`src/rtl/key_enc_pkg.sv`:
```
// Shared types and helpers for the keypad encoder.
//   key_state_e : press-tracking FSM states
//   dbg_t       : debug view of the encoder (FSM state, FIFO full flag)
//   MAX_KEYS    : widest keypad the priority encoder handles
//   CNT_W       : debounce counter width for the default DEBOUNCE_CYCLES
//   prio_enc()  : index of the lowest set bit (0 when none set)
package key_enc_pkg;

  localparam int MAX_KEYS            = 64;
  localparam int DEF_DEBOUNCE_CYCLES = 4;
  localparam int CNT_W               = $clog2(DEF_DEBOUNCE_CYCLES + 1);

  typedef enum logic [1:0] {
    IDLE     = 2'd0,
    DEBOUNCE = 2'd1,
    HELD     = 2'd2,
    RELEASE  = 2'd3
  } key_state_e;

  typedef struct packed {
    key_state_e state;
    logic       fifo_full;
  } dbg_t;

  // Scans from the top down so the lowest set index is the last one written.
  function automatic int unsigned prio_enc(input logic [MAX_KEYS-1:0] v);
    prio_enc = 0;
    for (int i = MAX_KEYS - 1; i >= 0; i--) begin
      if (v[i]) prio_enc = i;
    end
  endfunction

endpackage

```
`src/rtl/sync_fifo.sv`:
```
// Show-ahead synchronous FIFO for key codes.
//   clk, resetn      : clock, synchronous active-low reset
//   push, push_data  : enqueue request and data
//   pop              : dequeue head (ignored when empty)
//   rd_data          : head entry, 0 when empty
//   full, empty      : occupancy flags
//   count            : entries held
//   overflow         : sticky, set when a push is dropped on a full queue
// Handshake: push is accepted when not full, or when full and pop is
// asserted in the same cycle; pop takes effect only when not empty.
module sync_fifo #(
  parameter int WIDTH = 4,
  parameter int DEPTH = 4
) (
  input  logic                     clk,
  input  logic                     resetn,
  input  logic                     push,
  input  logic [WIDTH-1:0]         push_data,
  input  logic                     pop,
  output logic [WIDTH-1:0]         rd_data,
  output logic                     full,
  output logic                     empty,
  output logic [$clog2(DEPTH):0]   count,
  output logic                     overflow
);

  localparam int PTR_W = $clog2(DEPTH);
  localparam int CNT_W = PTR_W + 1;

  logic [WIDTH-1:0] mem_q [DEPTH];
  logic [PTR_W-1:0] wr_ptr_q, wr_ptr_d;
  logic [PTR_W-1:0] rd_ptr_q, rd_ptr_d;
  logic [CNT_W-1:0] count_q, count_d;
  logic             overflow_q, overflow_d;
  logic             do_push, do_pop;

  assign full  = (count_q == CNT_W'(DEPTH));
  assign empty = (count_q == '0);

  always_comb begin
    do_pop     = pop && !empty;
    do_push    = push && (!full || pop);
    wr_ptr_d   = wr_ptr_q;
    rd_ptr_d   = rd_ptr_q;
    count_d    = count_q;
    overflow_d = overflow_q;
    // Pointers are power-of-two wide so increments wrap on their own.
    if (do_push) wr_ptr_d = wr_ptr_q + PTR_W'(1);
    if (do_pop)  rd_ptr_d = rd_ptr_q + PTR_W'(1);
    if (do_push && !do_pop) count_d = count_q + CNT_W'(1);
    if (do_pop && !do_push) count_d = count_q - CNT_W'(1);
    if (push && !do_push)   overflow_d = 1'b1;
  end

  always_ff @(posedge clk) begin
    if (!resetn) begin
      wr_ptr_q   <= '0;
      rd_ptr_q   <= '0;
      count_q    <= '0;
      overflow_q <= 1'b0;
    end else begin
      wr_ptr_q   <= wr_ptr_d;
      rd_ptr_q   <= rd_ptr_d;
      count_q    <= count_d;
      overflow_q <= overflow_d;
    end
  end

  // Storage needs no reset: contents are only visible through count.
  always_ff @(posedge clk) begin
    if (do_push) mem_q[wr_ptr_q] <= push_data;
  end

  assign rd_data  = empty ? '0 : mem_q[rd_ptr_q];
  assign count    = count_q;
  assign overflow = overflow_q;

endmodule

```
`src/rtl/key_encoder_buf.sv`:
```
// Keypad encoder: synchronises and debounces raw keys, priority-encodes the
// lowest pressed key and queues one code per press/release cycle.
//   clk, resetn : clock, synchronous active-low reset
//   enablen     : active-low enable; high forces the FSM idle
//   key         : raw asynchronous key levels, 1 = pressed
//   pop         : consume the head code
//   code, valid : show-ahead FIFO head (0 when empty) and non-empty flag
//   count       : queued entries
//   pressed     : debounced key currently held
//   overflow    : sticky, a code was dropped on a full queue
//   dbg         : FSM state and FIFO full flag
module key_encoder_buf
  import key_enc_pkg::*;
#(
  parameter int NUM_KEYS        = 10,
  parameter int CODE_W          = 4,
  parameter int DEBOUNCE_CYCLES = 4,
  parameter int FIFO_DEPTH      = 4
) (
  input  logic                          clk,
  input  logic                          resetn,
  input  logic                          enablen,
  input  logic [NUM_KEYS-1:0]           key,
  input  logic                          pop,
  output logic [CODE_W-1:0]             code,
  output logic                          valid,
  output logic [$clog2(FIFO_DEPTH):0]   count,
  output logic                          pressed,
  output logic                          overflow,
  output dbg_t                          dbg
);

  localparam int DB_W = $clog2(DEBOUNCE_CYCLES + 1);

  logic [NUM_KEYS-1:0] sync1_q, sync1_d;
  logic [NUM_KEYS-1:0] sync2_q, sync2_d;
  key_state_e          state_q, state_d;
  logic [DB_W-1:0]     cnt_q, cnt_d;
  logic [CODE_W-1:0]   lat_q, lat_d;

  logic              any;
  logic [CODE_W-1:0] cand;
  logic              last_sample;
  logic              push;
  logic [CODE_W-1:0] push_code;
  logic              fifo_empty;
  logic              fifo_full;

  // Two-flop synchroniser; the second stage is the sample the FSM sees.
  always_comb begin
    sync1_d = key;
    sync2_d = sync1_q;
  end

  assign any  = |sync2_q;
  assign cand = CODE_W'(prio_enc(MAX_KEYS'(sync2_q)));
  // True when the sample being taken completes a debounce window.
  assign last_sample = (cnt_q + DB_W'(1)) == DB_W'(DEBOUNCE_CYCLES);

  // State register.
  always_ff @(posedge clk) begin
    if (!resetn) begin
      sync1_q <= '0;
      sync2_q <= '0;
      state_q <= IDLE;
      cnt_q   <= '0;
      lat_q   <= '0;
    end else begin
      sync1_q <= sync1_d;
      sync2_q <= sync2_d;
      state_q <= state_d;
      cnt_q   <= cnt_d;
      lat_q   <= lat_d;
    end
  end

  // Next state. Entering DEBOUNCE or RELEASE already counts one sample.
  always_comb begin
    state_d = state_q;
    cnt_d   = cnt_q;
    lat_d   = lat_q;
    if (enablen) begin
      state_d = IDLE;
      cnt_d   = '0;
    end else begin
      case (state_q)
        IDLE: begin
          if (any) begin
            lat_d = cand;
            if (DEBOUNCE_CYCLES == 1) begin
              state_d = HELD;
            end else begin
              state_d = DEBOUNCE;
              cnt_d   = DB_W'(1);
            end
          end
        end
        DEBOUNCE: begin
          if (!any || cand != lat_q) begin
            state_d = IDLE;
            cnt_d   = '0;
          end else if (last_sample) begin
            state_d = HELD;
            cnt_d   = '0;
          end else begin
            cnt_d = cnt_q + DB_W'(1);
          end
        end
        HELD: begin
          if (!any) begin
            if (DEBOUNCE_CYCLES == 1) begin
              state_d = IDLE;
            end else begin
              state_d = RELEASE;
              cnt_d   = DB_W'(1);
            end
          end
        end
        RELEASE: begin
          if (any) begin
            state_d = HELD;
            cnt_d   = '0;
          end else if (last_sample) begin
            state_d = IDLE;
            cnt_d   = '0;
          end else begin
            cnt_d = cnt_q + DB_W'(1);
          end
        end
        default: begin
          state_d = IDLE;
          cnt_d   = '0;
        end
      endcase
    end
  end

  // Outputs. The push is issued on the edge that accepts the press.
  always_comb begin
    pressed   = (state_q == HELD);
    push      = 1'b0;
    push_code = lat_q;
    if (!enablen) begin
      if (state_q == IDLE && any && DEBOUNCE_CYCLES == 1) begin
        push      = 1'b1;
        push_code = cand;
      end else if (state_q == DEBOUNCE && any && cand == lat_q && last_sample) begin
        push = 1'b1;
      end
    end
  end

  sync_fifo #(
    .WIDTH (CODE_W),
    .DEPTH (FIFO_DEPTH)
  ) u_fifo (
    .clk       (clk),
    .resetn    (resetn),
    .push      (push),
    .push_data (push_code),
    .pop       (pop),
    .rd_data   (code),
    .full      (fifo_full),
    .empty     (fifo_empty),
    .count     (count),
    .overflow  (overflow)
  );

  assign valid         = !fifo_empty;
  assign dbg.state     = state_q;
  assign dbg.fifo_full = fifo_full;

endmodule

```
`config.mk`:
```
export PLATFORM = ihp-sg13g2
export DESIGN_NAME = key_encoder_buf
export DESIGN_NICKNAME = d
export VERILOG_FILES = /design/src/rtl/key_enc_pkg.sv /design/src/rtl/sync_fifo.sv /design/src/rtl/key_encoder_buf.sv
export SDC_FILE = /design/constraint.sdc
export NUM_CORES = 1
export LEC_CHECK = 0
export ABC_AREA = 1
export BUFFER_PORTS_ARGS = -buffer_cell sg13g2_buf_4
export CAP_MARGIN = 20
export CORE_ASPECT_RATIO = 1.2
export CORE_UTILIZATION = 45
export CTS_CLUSTER_DIAMETER = 200
export DETAILED_ROUTE_END_ITERATION = 8
export GPL_TIMING_DRIVEN = 0
export PLACE_DENSITY = 0.76
export SLEW_MARGIN = 20
export SYNTH_ARGS = -nofsm -noshare
export SYNTH_HDL_FRONTEND = slang
export SYNTH_SLANG_ARGS = --single-unit
```
`constraint.sdc`:
```
create_clock -name clk -period 2 [get_ports clk]
set_clock_uncertainty 0.2 [all_clocks]
set_input_delay 0.1 -clock clk [delete_from_list [all_inputs] [get_ports clk]]
set_output_delay 0.1 -clock clk [all_outputs]
set_load 0.1 [all_outputs]
```
# == Word-level counts from Yosys, hierarchy flattened ==
# Memory sizes are Yosys's and may differ from the RTL's. A register that Yosys moved wholly into a read port is not among the register bits.
# Index checks and enable logic that the tools add are counted.
# word_totals
regBits,37
latchBits,0
ramBits,16
mem_bits_ro,0
inputBits,14
out_inout_bits,13
n_memories,1
# memory_table
name,depth,word_bits,read_ports,rd_ports_with_merged_regs,write_ports,line,rtl
u_fifo.mem_q,4,4,1,1,1,sync_fifo.sv:30,logic [WIDTH-1:0] mem_q [DEPTH];
# classes
addsub,5
n_mul,0
div,0
order_cmp,0
eq_ne,11
shift,0
n_mux,32
bitwise,2
reduce_logical,23
# op_table
cell,n
$mux 4,11
$mux 3,7
$mux 2,8
$pmux 3 s4,1
$reduce_or 10->1,1
$logic_and 1x1->1,8
$pmux 2 s4,1
$add 3x1->3 const B,2
$eq 3x3->1 const B,2
$ne 3x3->1 const B,2
$logic_not 1->1,5
$add 2x1->2 const B,2
$eq 2x2->1 const B,2
$eq 4x4->1,1
$mux 1,4
$ne 2x2->1 const B,2
$ne 4x4->1,1
$reduce_and 4->1,1
$logic_not 3->1,1
$reduce_and 3->1,1
$sub 3x1->3 const B,1
$eq 2x1->1 const B,1
$logic_not 2->1,1
$logic_or 1x1->1,2
4 further kinds,5

# == Logic depth before layout (Yosys ltp) ==
# Gate-level depths: netlist of the first run.
# logic_depth
depth_word,19
ltp_mapped,17
ltp_nobuf,17

# == Modules after synthesis ==
# From an unflattened synthesis of the first run, not the netlist that was laid out.
# unflattened
hier_cells,312
hier_area_um2,4730.1
# by_module_without_submodules
module,n_inst,cells_each,area_per_inst_um2,seq_area_each_um2
key_encoder_buf,1,161,2431.3,1420.7
sync_fifo,1,151,2298.8,1273.7

# == Least setup slack after synthesis of the first run ==
# OpenSTA, ideal clock, no wires.
# synth_path
path_kind,register to register
start,register state_q[1]
end,register state_q[1]
setup_ps,124
t_arrival_ps,1602
t_required_ps,1676
slack_ps,74
path_stages_with_launch,6
path_buffers,0
period_less_slack_ps,1926
cell_sequence,dfrbpq_1 -> nor2b_1 -> a21oi_1 -> nand2_1 -> nand3_1 -> a21oi_1
# synth_via
elab_chain_len,3
# synth_rtl
element,line,rtl
from (decl),key_encoder_buf.sv:37,"key_state_e state_q, state_d;"
from (signal assigned),key_encoder_buf.sv:71,state_q <= state_d;
$eq 2x2->1 (*),--,
named net pressed,key_encoder_buf.sv:28,"output logic pressed,"
$ne 2x2->1 (no line),--,
$reduce_and 4->1 (no line),--,
# The timed path passes the listed nets; every way through them passes the cells marked *.
# A chain may end at the register's enable or synchronous reset.

# == Final worst setup path of the first run ==
# layout_path
start,register sync2_q[2]
end,memory u_fifo.mem_q[3][3]
# layout_via
elab_chain_len,11
# layout_rtl
element,line,rtl
from (decl),key_encoder_buf.sv:36,"logic [NUM_KEYS-1:0] sync2_q, sync2_d;"
from (signal assigned),key_encoder_buf.sv:70,sync2_q <= sync2_d;
$mux 4 (3 in a row),key_enc_pkg.sv:29,if (v[i]) prio_enc = i;
$eq 4x4->1,key_encoder_buf.sv:147,end else if (state_q == DEBOUNCE && any && cand == lat_q && last_sample) begin
$logic_and 1x1->1 (*) (2 in a row),key_encoder_buf.sv:147,
$mux 1 (*),key_encoder_buf.sv:147,
$mux 1 (*),key_encoder_buf.sv:143,if (!enablen) begin
$logic_and 1x1->1 (*),sync_fifo.sv:42,do_push = push && (!full || pop);
$mux 1 (*),sync_fifo.sv:71,if (do_push) mem_q[wr_ptr_q] <= push_data;
$mux 1 (implied by the code) (*),sync_fifo.sv:71,
to (decl),sync_fifo.sv:30,
# Every way passes the cells marked *; elsewhere a longest branch is shown, timed or not.

==> results of run 1 <==
cells by family (layout without fill, tap and decap cells):
| kind of cell | after synthesis | in the layout | synth area share (%) |
|---|---|---|---|
| other | 1 | 55 | 0.155 |
| buffers and inverters | 61 | 119 | 7.30 |
| DFF | 55 | 55 | 57.4 |
| xor gates and xnor gates | 3 | 3 | 0.927 |
| and+or+nand+nor | 139 | 139 | 24.7 |
| AOI/OAI and AO/OA | 49 | 49 | 9.54 |
final timing paths:
kind / startpoint / to / slack [ns] / cells past startpoint
hold / removal: pop / register / 0.02 / 5
hold reg to reg: sync1_q[7] / sync2_q[7] / 0.05 / 2
setup reg to reg: sync2_q[2] / u_fifo.mem_q[3][3] / 0.13 / 14
setup / recovery: sync2_q[2] / u_fifo.mem_q[3][3] / 0.13 / 14
power by group through the flow:
| stage | registers, mW | clock network (mW) | logic, mW |
|---|---|---|---|
| 5_1_grt | 1.62 | 0.441 | 0.707 |
| 2_1_floorplan | 1.71 | 0 | 0.390 |
| 6_report | 1.62 | 0.384 | 0.649 |
| 3_5_place_dp | 1.64 | 0 | 0.633 |
| 4_1_cts | 1.61 | 0.401 | 0.649 |
| 3_3_place_gp | 1.63 | 0 | 0.619 |
layer usage:
metal	track usage, %	up-vias	wire (microns)
Metal5	0	-	0
Metal4	0	0	88
Metal3	7.75	12	2380
Metal2	15.2	805	4420
Metal1	-	1171	-
sequential cells by signal (all words and copies together) (netlist names), named ones only:
signal           count
lat_q                4
u_fifo.count         3
u_fifo.mem_q        16
u_fifo.wr_ptr_q      2
sync2_q             10
u_fifo.overflow      1
sync1_q             10
state_q              2
cnt_q                3
u_fifo.rd_ptr_q      2
synth_stat cells (all sizes together):
library cell	n	area share, %
xnor2	1	0.31
a22oi	2	0.46
tiehi	1	0.15
nor3	9	1.9
and3	1	0.27
o21ai	26	5.0
buf	5	0.77
nand2	76	12
nand4	1	0.23
nor2	19	3.2
nand2b	11	2.1
nand3	11	2.1
inv	56	6.5
nand3b	1	0.27
and2	1	0.19
xor2	2	0.62
a21oi	21	4.1
dfrbpq	55	57
nor2b	7	1.6
or2	2	0.42
cell usage in the layout, fill, tap and decap left out:
cell           count
buf_2              1
and2_1             1
xnor2_1            1
inv_1             56
nand3b_1           1
dfrbpq_1          55
buf_4             34
o21ai_1           26
nor2b_2            3
nand4_1            1
a21oi_1           21
and3_1             1
nor3_1             8
nor2_1            16
nand2_2            9
or2_1              1
nand3_1           11
or2_2              1
dlygate4sd3_1     12
xor2_1             2
nor3_2             1
nor2b_1            4
buf_1             15
a22oi_1            2
nand2b_1          11
inv_2              1
nor2_2             3
tiehi             55
nand2_1           67
area by class of cell:
| type | count | share of cell area [%] |
|---|---|---|
| Timing Repair Buffer | 48 | 10.9 |
| Multi-Input combinational cell | 191 | 28.2 |
| Sequential cell | 55 | 45.9 |
| Clock buffer | 9 | 2.23 |
| Inverter | 56 | 5.23 |
| Tie cell | 55 | 6.80 |
| Clock inverter | 1 | 0.0928 |
| Buffer | 5 | 0.619 |
worst min-delay path, cell delays in order:
cell	delay (ns)
buf_4	0.06
inv_1	0.04
nor2_1	0.09
nor2_1	0.09
nor3_1	0.05
metrics by stage:
step                      cell area, sq um  hold slack [ns]
final                                 5870           0.0249
after global routing                  5870           0.0367
after CTS                             5820           0.0132
after detailed placement              5490           0.0452
after global placement                5450           0.0423
after floorplan                       5090          -0.0169
timing repair:
item,in CTS,in global routing
hold buffers,12,0
hold endpoints to repair,21,0
setup buffers,0,6
setup endpoints to repair,0,16
gates resized for setup,0,1
==> results by group, run 1 <==
Outcome
  – Status: complete, no violations

Place
  – Placed insts: 392
  – Dpl ws: 0.0412 ns
  – Port bufs: 25
  – Routability congestion estimate: 0.474
  – Post-DP HPWL: 5230 microns

Yosys
  – Yosys cell types: 26
  – Synth Register Bits: 55
  – Synth Area per Inst: 15.3 sq um
  – Yosys Warn Count: 1
  – Cells after Synth: 308
  – Sequential share of the synthesized area: 57.4%
  – Cell Area, Synth: 4700 sq um

Setup path
  – Crit path top cell by count: nand2_2
  – CP cell instances: nor2_2 -> nor2b_2 -> nor2b_2 -> nand2_2 -> nand2_2 -> nand3_1 -> nor2_2 -> nand2_2 -> nor3_2 -> nand2_2 -> nor2b_2 -> nand2_2 -> buf_2 -> o21ai_1
  – CP Capture Type: register
  – Slowest stage cell, crit path: dfrbpq_1
  – Crit Path Category: reg2reg
  – CP Buf/Inv Count: 1
  – Worst Path Required: 1.90 ns
  – Crit-path leading delay family: simple AND/OR/NAND/NOR gates
  – Crit path DAT: 1.77 ns
  – Critical Path Fanout Max: 8
  – Startpoint types: register
  – Max incr delay on CP: 0.19 ns

Timing
  – Period Utilization, post-route: 93.5%
  – Fin Setup TNS: 0 ns
  – RSZ-0062 raised after global routing: false
  – Final min period: 1.87 ns
  – F_max: 535 MHz
  – PnR worst setup slack: 0.130 ns
  – Max-slew violations: 0
  – Rel. slew slack: 88.9%
  – Final setup fails: 0
  – Endpoints failing hold: 0
  – Max-fanout violation count: 0
  – Worst slew pin tran: 0.278 ns

Finish
  – Filler instances: 550
  – Register Area: 2690 sq um
  – Layout cell share with drive strength beyond 1: 12.6%
  – Area grow syn2layout: 24.9%
  – Fin cells: 420
  – Layout Nets: 435
  – # diodes: 0
  – Utilization after layout: 57.8%
  – Area of the multi-input gates: 1650 sq um

Pwr
  – Total power: 2.65 mW
  – Net load switching power: 709 uW
  – Flop pwr share: 61.0%
  – Switching Share: 26.8%
  – Pwr dens: 452 nW/um^2
  – Combinational Power Share: 24.5%
  – Cell Int Power: 1.94 mW
  – Clk pwr share: 14.5%
  – Maximum VDD drop: 6.94 mV
  – Total leakage power: 298 nW

Detailed routing
  – Iter 0 DRT Violations: 87
  – DRC viols: 0
  – Vias: 1988
  – First-pass DRT Iterations: 4
  – WL final: 6890 microns
  – Wire per inst: 16.4 microns
  – Post-DRT Antenna Nets: 0
  – Vias/cell: 4.73

Clocking
  – Clk buf depth: 2
  – CTS tree: done
  – CTS sink cnt: 55
  – Number of H-tree levels: 3
  – Worst skew pair latency: 0.23 ns
  – Total CTS buffers: 9
  – CTS clock-pin slew for the worst setup and hold paths: 0.05 ns
  – CTS Root Cell: buf_4

Floorplan
  – FP Rows: 29
  – Die area: 18800 sq um
  – Core area: 10200 sq um
  – Tapcell Cnt: 0
  – Die Span Y: 147 microns
  – Die width: 128 microns
  – I/O pin cnt: 27
  – Initial Util: 46.3%

Global route
  – Grt total ovfl: 0
  – Largest net degree at the start of global routing: 9
  – Wire length of the first global-routing pass: 11800 microns
  – Initial antenna violation count: 0
  – Number of global-route vias before repair: 2015
  – Total Routing Usage GR: 5.56%

Flow run
  – Maxcap violations: 0

Min path
  – HP Class: in2reg
(Power assumes the default switching activity.)
==> run 2: changes to the inputs <==
SYNTH_HIERARCHICAL = 1   (was not set)
==> run 2 against run 1 <==
  * Global-route usage down 0.36 points
  * Design area up 2.5%
  * Critical path depth unchanged
  * Cell count up 2.4%
  * Non-clock buffer count up 9
  * Sequential share of layout area down 1.1 points
  * Worst hold slack better by 0.029 ns
  * Register-to-register slack worse by 0.11 ns
  * Clock power down 1%
  * Die area up 0.52%
  * Largest cell class unchanged
==> results by group, run 2 <==
Timing
  – RSZ-0062 raised after global routing: true (was false)
  – Worst slew pin tran: 0.245 ns (was 0.278 ns)
  – Final setup fails: 0 (unchanged)
  – Max-fanout violation count: 0 (unchanged)
  – F_max: 504 MHz (was 535 MHz)
  – PnR worst setup slack: 0.0164 ns (was 0.130 ns)
  – Endpoints failing hold: 0 (unchanged)
  – Fin Setup TNS: 0 ns (unchanged)
  – Final min period: 1.98 ns (was 1.87 ns)
  – Period Utilization, post-route: 99.2% (was 93.5%)
  – Max-slew violations: 0 (unchanged)
  – Rel. slew slack: 90.2% (was 88.9%)

Global route
  – Number of global-route vias before repair: 1995 (was 2015)
  – Grt total ovfl: 0 (unchanged)
  – Total Routing Usage GR: 5.20% (was 5.56%)
  – Initial antenna violation count: 0 (unchanged)
  – Largest net degree at the start of global routing: 9 (unchanged)
  – Wire length of the first global-routing pass: 11100 microns (was 11800 microns)

Setup path
  – Startpoint types: register (unchanged)
  – Critical Path Fanout Max: 8 (unchanged)
  – Worst Path Required: 1.90 ns (about the same)
  – CP Capture Type: register (unchanged)
  – Crit path DAT: 1.88 ns (was 1.77 ns)
  – Crit Path Category: reg2reg (unchanged)
  – R2r setup slk: 0.02 ns (was 0.13 ns)

Clocking
  – CTS clock-pin slew for the worst setup and hold paths: 0.05 ns (about the same)
  – CTS tree: done (unchanged)
  – Worst skew pair latency: 0.23 ns (about the same)
  – CTS sink cnt: 55 (unchanged)
  – Clk buf depth: 2 (unchanged)
  – Number of H-tree levels: 3 (unchanged)
  – Total CTS buffers: 9 (unchanged)
  – CTS Root Cell: buf_4 (unchanged)

Yosys
  – Most common cell in the netlist: nand2_1 (unchanged)
  – Post-synth top area share: 57.0% (was 57.4%)
  – Ys flop type: dfrbpq_1 (unchanged)
  – Commonest cells in the netlist: 64 x nand2_1, 62 x inv_1, 55 x dfrbpq_1, 30 x o21ai_1, 22 x a21oi_1 (was 67 x nand2_1, 55 x dfrbpq_1, 55 x inv_1, 26 x o21ai_1, 21 x a21oi_1)
  – Cell Area, Synth: 4730 sq um (was 4700 sq um)
  – Ranking of synthesized cells by area: dfrbpq_1 57%, nand2_1 9.8%, inv_1 7.1% (was dfrbpq_1 57%, nand2_1 10%, inv_1 6.4%)
  – Yosys Warn Count: 4 (was 1)
  – Synth Area per Inst: 15.2 sq um (was 15.3 sq um)
  – Yosys cell types: 24 (was 26)
  – Cells after Synth: 312 (was 308)
  – Sequential share of the synthesized area: 57.0% (was 57.4%)
  – Synth Register Bits: 55 (unchanged)
  – Post-synth top area cell: dfrbpq_1 (unchanged)

Finish
  – Biggest regs: u_fifo/mem_q (16), sync1_q (10), sync2_q (10) (was u_fifo.mem_q (16), sync1_q (10), sync2_q (10))
  – Area grow syn2layout: 27.2% (was 24.9%)
  – Layout Nets: 445 (was 435)
  – Top reg by flops: u_fifo/mem_q (was u_fifo.mem_q)
  – Area of the multi-input gates: 1640 sq um (was 1650 sq um)
  – Layout cell share with drive strength beyond 1: 16.5% (was 12.6%)
  – Filler instances: 549 (was 550)
  – # diodes: 0 (unchanged)
  – Largest register FFs: 16 (unchanged)
  – Commonest non-fill, non-tap cells in the layout: 62 x inv_1, 58 x nand2_1, 55 x dfrbpq_1, 55 x tiehi, 35 x buf_4 (was 67 x nand2_1, 56 x inv_1, 55 x dfrbpq_1, 55 x tiehi, 34 x buf_4)
  – Register Area: 2690 sq um (unchanged)
  – Most common cell after layout, fill and taps aside: inv_1 (was nand2_1)

Floorplan
  – Die width: 129 microns (was 128 microns)
  – I/O pin cnt: 27 (unchanged)
  – Initial Util: 46.3% (about the same)
  – Tapcell Cnt: 0 (unchanged)
  – Die Span Y: 147 microns (about the same)
  – Die area: 18900 sq um (was 18800 sq um)
  – FP Rows: 29 (unchanged)
  – Core area: 10200 sq um (about the same)

Detailed routing
  – Vias: 2024 (was 1988)
  – WL final: 6780 microns (was 6890 microns)
  – Post-DRT Antenna Nets: 0 (unchanged)
  – Iter 0 DRT Violations: 65 (was 87)
  – First-pass DRT Iterations: 4 (unchanged)
  – Vias/cell: 4.71 (was 4.73)
  – Wire per inst: 15.8 microns (was 16.4 microns)
  – DRC viols: 0 (unchanged)

Pwr
  – Total leakage power: 293 nW (was 298 nW)
  – Pwr dens: 370 nW/um^2 (was 452 nW/um^2)
  – Maximum VDD drop: 4.17 mV (was 6.94 mV)

Min path
  – HP Class: reg2reg (was in2reg)

Place
  – Routability congestion estimate: 0.470 (was 0.474)
  – Dpl ws: -0.153 ns (was 0.0412 ns)
  – Post-DP HPWL: 5000 microns (was 5230 microns)
  – Port bufs: 26 (was 25)

Outcome
  – Status: complete, no violations (unchanged)

Flow run
  – Maxcap violations: 0 (unchanged)
run 2: worst paths after layout:
path | to | startpoint | cells after the start
max | u_fifo/mem_q[1][1] | sync2_q[4] | 14
max reg2reg | u_fifo/mem_q[1][1] | sync2_q[4] | 14
min | sync2_q[6] | sync1_q[6] | 2
min reg2reg | sync2_q[6] | sync1_q[6] | 2
run 2: report_power, final:
part	internal [mW]	switching, mW
sequential	1.54	0.0224
clock	0.167	0.212
combinational	0.105	0.181
run 2: logic make-up (layout without fill, tap and decap cells):
group                     after synthesis  count (layout)  share of synthesized area, %
AOI/OAI and AO/OA                      53              53                          10.2
xor gates and xnor gates                4               4                          1.23
buffers and inverters                  72             137                          8.78
DFF                                    55              55                          57.0
muxes                                   1               1                         0.384
other                                   2              55                         0.307
and+or+nand+nor                       125             125                          22.1
run 2: routing by layer:
| metal | track usage (%) | routed length (microns) |
|---|---|---|
| Metal5 | 0 | 0 |
| Metal4 | 0 | 185 |
| Metal3 | 7.19 | 2460 |
| Metal2 | 14.4 | 4140 |
run 2: what timing repair did:
item / 4_1_cts / 5_1_grt
gates resized for setup: 1 / 13
hold buffers: 13 / 0
endpoints found under the setup margin: 20 / 14
setup buffers: 1 / 11
endpoints found under the hold margin: 29 / 0
pin swaps: 1 / 9
run 2: through the flow:
step                      util (%)  total power [mW]  std cells  area, sq um  hold WS [ns]
final                         58.9              2.23        430         6010        0.0540
after global routing          58.9              2.31        430         6010        0.0643
after CTS                     57.6              2.24        419         5880        0.0520
after detailed placement      54.1              1.84        395         5520        0.0449
after global placement        53.8              1.84        391         5490        0.0428
after floorplan                  -              1.77        365         5110       -0.0169
run 2: cell type report:
type	instances	area share, %
inverter	65	6.00
buffer	7	0.935
multi-input combinational	183	27.3
tie	55	6.64
clock buffer	9	2.17
sequential	55	44.8
timing repair buffer	55	12.0
clock inverter	1	0.0905
run 2: critical path: stages (launching register included):
cell	delay, ns
dfrbpq_1	0.19
nor2_2	0.08
nand3_1	0.13
nand2b_1	0.09
xor2_1	0.11
nand2_1	0.07
nor3_2	0.10
nand3_1	0.17
nor3_2	0.19
nand2_2	0.10
nor2_2	0.09
inv_2	0.05
nor2_2	0.15
nand2_1	0.08
o21ai_1	0.05
==> run 3: changes to the inputs <==
BUFFER_PORTS_ARGS = -buffer_cell sg13g2_buf_2   (was -buffer_cell sg13g2_buf_4)
==> run 3 against run 2 <==
  * Routed wire length fell by 0.35%
  * Largest power group unchanged
  * Maximum frequency rose by 3.3%
  * Clock power grew 1%
  * Total power down 0.61%
  * Non-clock buffer count decreased by 3
  * Core utilization decreased by 1.7 points
  * First-iteration DRC count is 40% higher
==> results by group, run 3 (synthesis results as in run 2) <==
Setup path
  – Crit Path Category: reg2reg (unchanged)
  – Crit path DAT: 1.83 ns (was 1.88 ns)
  – Worst Path Required: 1.91 ns (was 1.90 ns)
  – R2r setup slk: 0.08 ns (was 0.02 ns)
  – Worst Reg2Reg Path Length in Cells: 16 (was 14)
  – Startpoint types: register (unchanged)
  – Critical Path Fanout Max: 4 (was 8)
  – CP Capture Type: register (unchanged)
  – R2R Path End: u_fifo/count[2] (was u_fifo/mem_q[1][1])
  – Reg2reg start: sync2_q[4] (unchanged)

Finish
  – Most common cell after layout, fill and taps aside: inv_1 (unchanged)
  – Register Area: 2700 sq um (was 2690 sq um)
  – Layout Nets: 442 (was 445)
  – Area of the multi-input gates: 1630 sq um (was 1640 sq um)
  – Largest register FFs: 16 (unchanged)
  – Fin cells: 427 (was 430)
  – # diodes: 0 (unchanged)
  – Layout cell share with drive strength beyond 1: 16.2% (was 16.5%)
  – Area grow syn2layout: 23.5% (was 27.2%)
  – Commonest non-fill, non-tap cells in the layout: 62 x inv_1, 59 x nand2_1, 55 x tiehi (was 62 x inv_1, 58 x nand2_1, 55 x dfrbpq_1, 55 x tiehi, 35 x buf_4)
  – Biggest regs: u_fifo/mem_q (16), sync1_q (10), sync2_q (10) (unchanged)
  – Top reg by flops: u_fifo/mem_q (unchanged)
  – Filler instances: 565 (was 549)

Floorplan
  – I/O pin cnt: 27 (unchanged)
  – FP Rows: 29 (unchanged)
  – Initial Util: 46.3% (unchanged)
  – Die width: 129 microns (unchanged)
  – Die Span Y: 147 microns (unchanged)
  – Core area: 10200 sq um (unchanged)
  – Die area: 18900 sq um (unchanged)
  – Tapcell Cnt: 0 (unchanged)

Flow run
  – Maxcap violations: 0 (unchanged)

Place
  – Port bufs: 26 (unchanged)
  – Post-DP HPWL: 4790 microns (was 5000 microns)
  – Dpl ws: -0.152 ns (was -0.153 ns)
  – Routability congestion estimate: 0.470 (about the same)
  – Placed insts: 395 (unchanged)

Detailed routing
  – Wire per inst: 15.8 microns (about the same)
  – First-pass DRT Iterations: 4 (unchanged)
  – Routed wire length on Metal4: 131 microns (was 185 microns)
  – DRC viols: 0 (unchanged)
  – Iter 0 DRT Violations: 91 (was 65)
  – WL final: 6760 microns (was 6780 microns)
  – Vias/cell: 4.76 (was 4.71)
  – WL Metal3: 2530 microns (was 2460 microns)
  – Post-DRT Antenna Nets: 0 (unchanged)
  – Metal2 WL: 4100 microns (was 4140 microns)
  – Vias: 2031 (was 2024)

Global route
  – Wire length of the first global-routing pass: 10900 microns (was 11100 microns)
  – Initial antenna violation count: 0 (unchanged)
  – Largest net degree at the start of global routing: 9 (unchanged)
  – Number of global-route vias before repair: 1994 (was 1995)
  – Total Routing Usage GR: 5.09% (was 5.20%)
  – Grt total ovfl: 0 (unchanged)

Clocking
  – Worst skew pair latency: 0.23 ns (about the same)
  – CTS tree: done (unchanged)
  – CTS clock-pin slew for the worst setup and hold paths: 0.05 ns (about the same)
  – Total CTS buffers: 9 (unchanged)
  – Number of H-tree levels: 3 (unchanged)
  – CTS Root Cell: buf_4 (unchanged)
  – CTS sink cnt: 55 (unchanged)
  – Clk buf depth: 2 (unchanged)

Timing
  – Endpoints failing hold: 0 (unchanged)
  – Period Utilization, post-route: 96.0% (was 99.2%)
  – Rel. slew slack: 90.1% (was 90.2%)
  – Final min period: 1.92 ns (was 1.98 ns)
  – Max-fanout violation count: 0 (unchanged)
  – RSZ-0062 raised after global routing: true (unchanged)
  – Final setup fails: 0 (unchanged)
  – Worst slew pin tran: 0.249 ns (was 0.245 ns)
  – PnR worst setup slack: 0.0793 ns (was 0.0164 ns)
  – F_max: 521 MHz (was 504 MHz)
  – Max-slew violations: 0 (unchanged)

Min path
  – HP Class: reg2reg (unchanged)
  – WHS Path Cells: 2 (unchanged)
  – Hold Crit Endpoint: sync2_q[6] (unchanged)
  – Hold_sp: sync1_q[6] (unchanged)

Pwr
  – Total leakage power: 298 nW (was 293 nW)
  – Maximum VDD drop: 2.55 mV (was 4.17 mV)
  – Pwr dens: 379 nW/um^2 (was 370 nW/um^2)

Outcome
  – Status: complete, no violations (unchanged)
==> run 3: changes by cell type in the layout (fill, tap and decap cells not counted), sizes merged <==
cell	delta
buf	-3
==> run 3: stage by stage <==
| stage | power, mW | instance area, sq um | utilization [%] | hold WS, ns | setup TNS (ns) |
|---|---|---|---|---|---|
| 6_report | 2.21 | 5840 | 57.2 | 0.0578 | 0 |
| 5_1_grt | 2.30 | 5840 | 57.2 | 0.0768 | -0.710 |
| 4_1_cts | 2.23 | 5740 | 56.3 | 0.0551 | 0 |
| 3_5_place_dp | 1.83 | 5380 | 52.7 | 0.0454 | -1.52 |
| 3_3_place_gp | 1.82 | 5350 | 52.4 | 0.0428 | -0.741 |
| 2_1_floorplan | 1.77 | 5110 | - | -0.0169 | 0 |
==> run 3: power breakdown <==
group	total [mW]	internal, mW	switching, mW
Sequential	1.56	1.54	0.0214
Clock	0.384	0.167	0.217
Combinational	0.269	0.0906	0.179
==> run 3: cell type report <==
| type | count | share of cell area, % |
|---|---|---|
| buffer | 7 | 0.963 |
| timing repair buffer | 52 | 9.60 |
| inverter | 65 | 6.18 |
| multi-input combinational | 183 | 27.9 |
| tie | 55 | 6.83 |
| clock inverter | 1 | 0.0932 |
| sequential | 55 | 46.2 |
| clock buffer | 9 | 2.24 |
==> run 3: timing repair <==
item / in CTS / in global routing
hold buffers: 13 / 0
gates resized for setup: 1 / 10
setup buffers: 1 / 8
cloned: 0 / 0
endpoints found under the hold margin: 29 / 0
endpoints found under the setup margin: 20 / 20
pin swaps: 1 / 7
==> run 3: layer usage <==
layer	track usage (%)	part of all wire (%)	up-vias
Metal5	0	0	-
Metal4	0	1.9	0
Metal3	7.36	37	25
Metal2	13.6	61	825
Metal1	-	-	1181
==> run 3: worst max-delay path by stage <==
stage	start	to	cells after the start
after floorplan	state_q[1]	u_fifo/mem_q[1][0]	12
after global placement	sync2_q[5]	u_fifo/mem_q[1][0]	14
after detailed placement	sync2_q[5]	u_fifo/mem_q[3][0]	13
after CTS	sync2_q[5]	u_fifo/mem_q[3][2]	13
after global routing	sync2_q[4]	u_fifo/count[2]	16
final	sync2_q[4]	u_fifo/count[2]	16
==> run 3: critical path, cell delays in order (launching register included) <==
cell      delay, ns
dfrbpq_1       0.19
nor2_2         0.08
nand3_1        0.12
nor2_2         0.11
xnor2_1        0.10
nand2b_1       0.08
nor3_2         0.07
nand3_1        0.14
nor3_2         0.15
buf_2          0.12
inv_2          0.03
nand3_1        0.07
nand2_1        0.09
nand2_2        0.05
nand2_2        0.06
nand2_2        0.03
nor2b_2        0.09
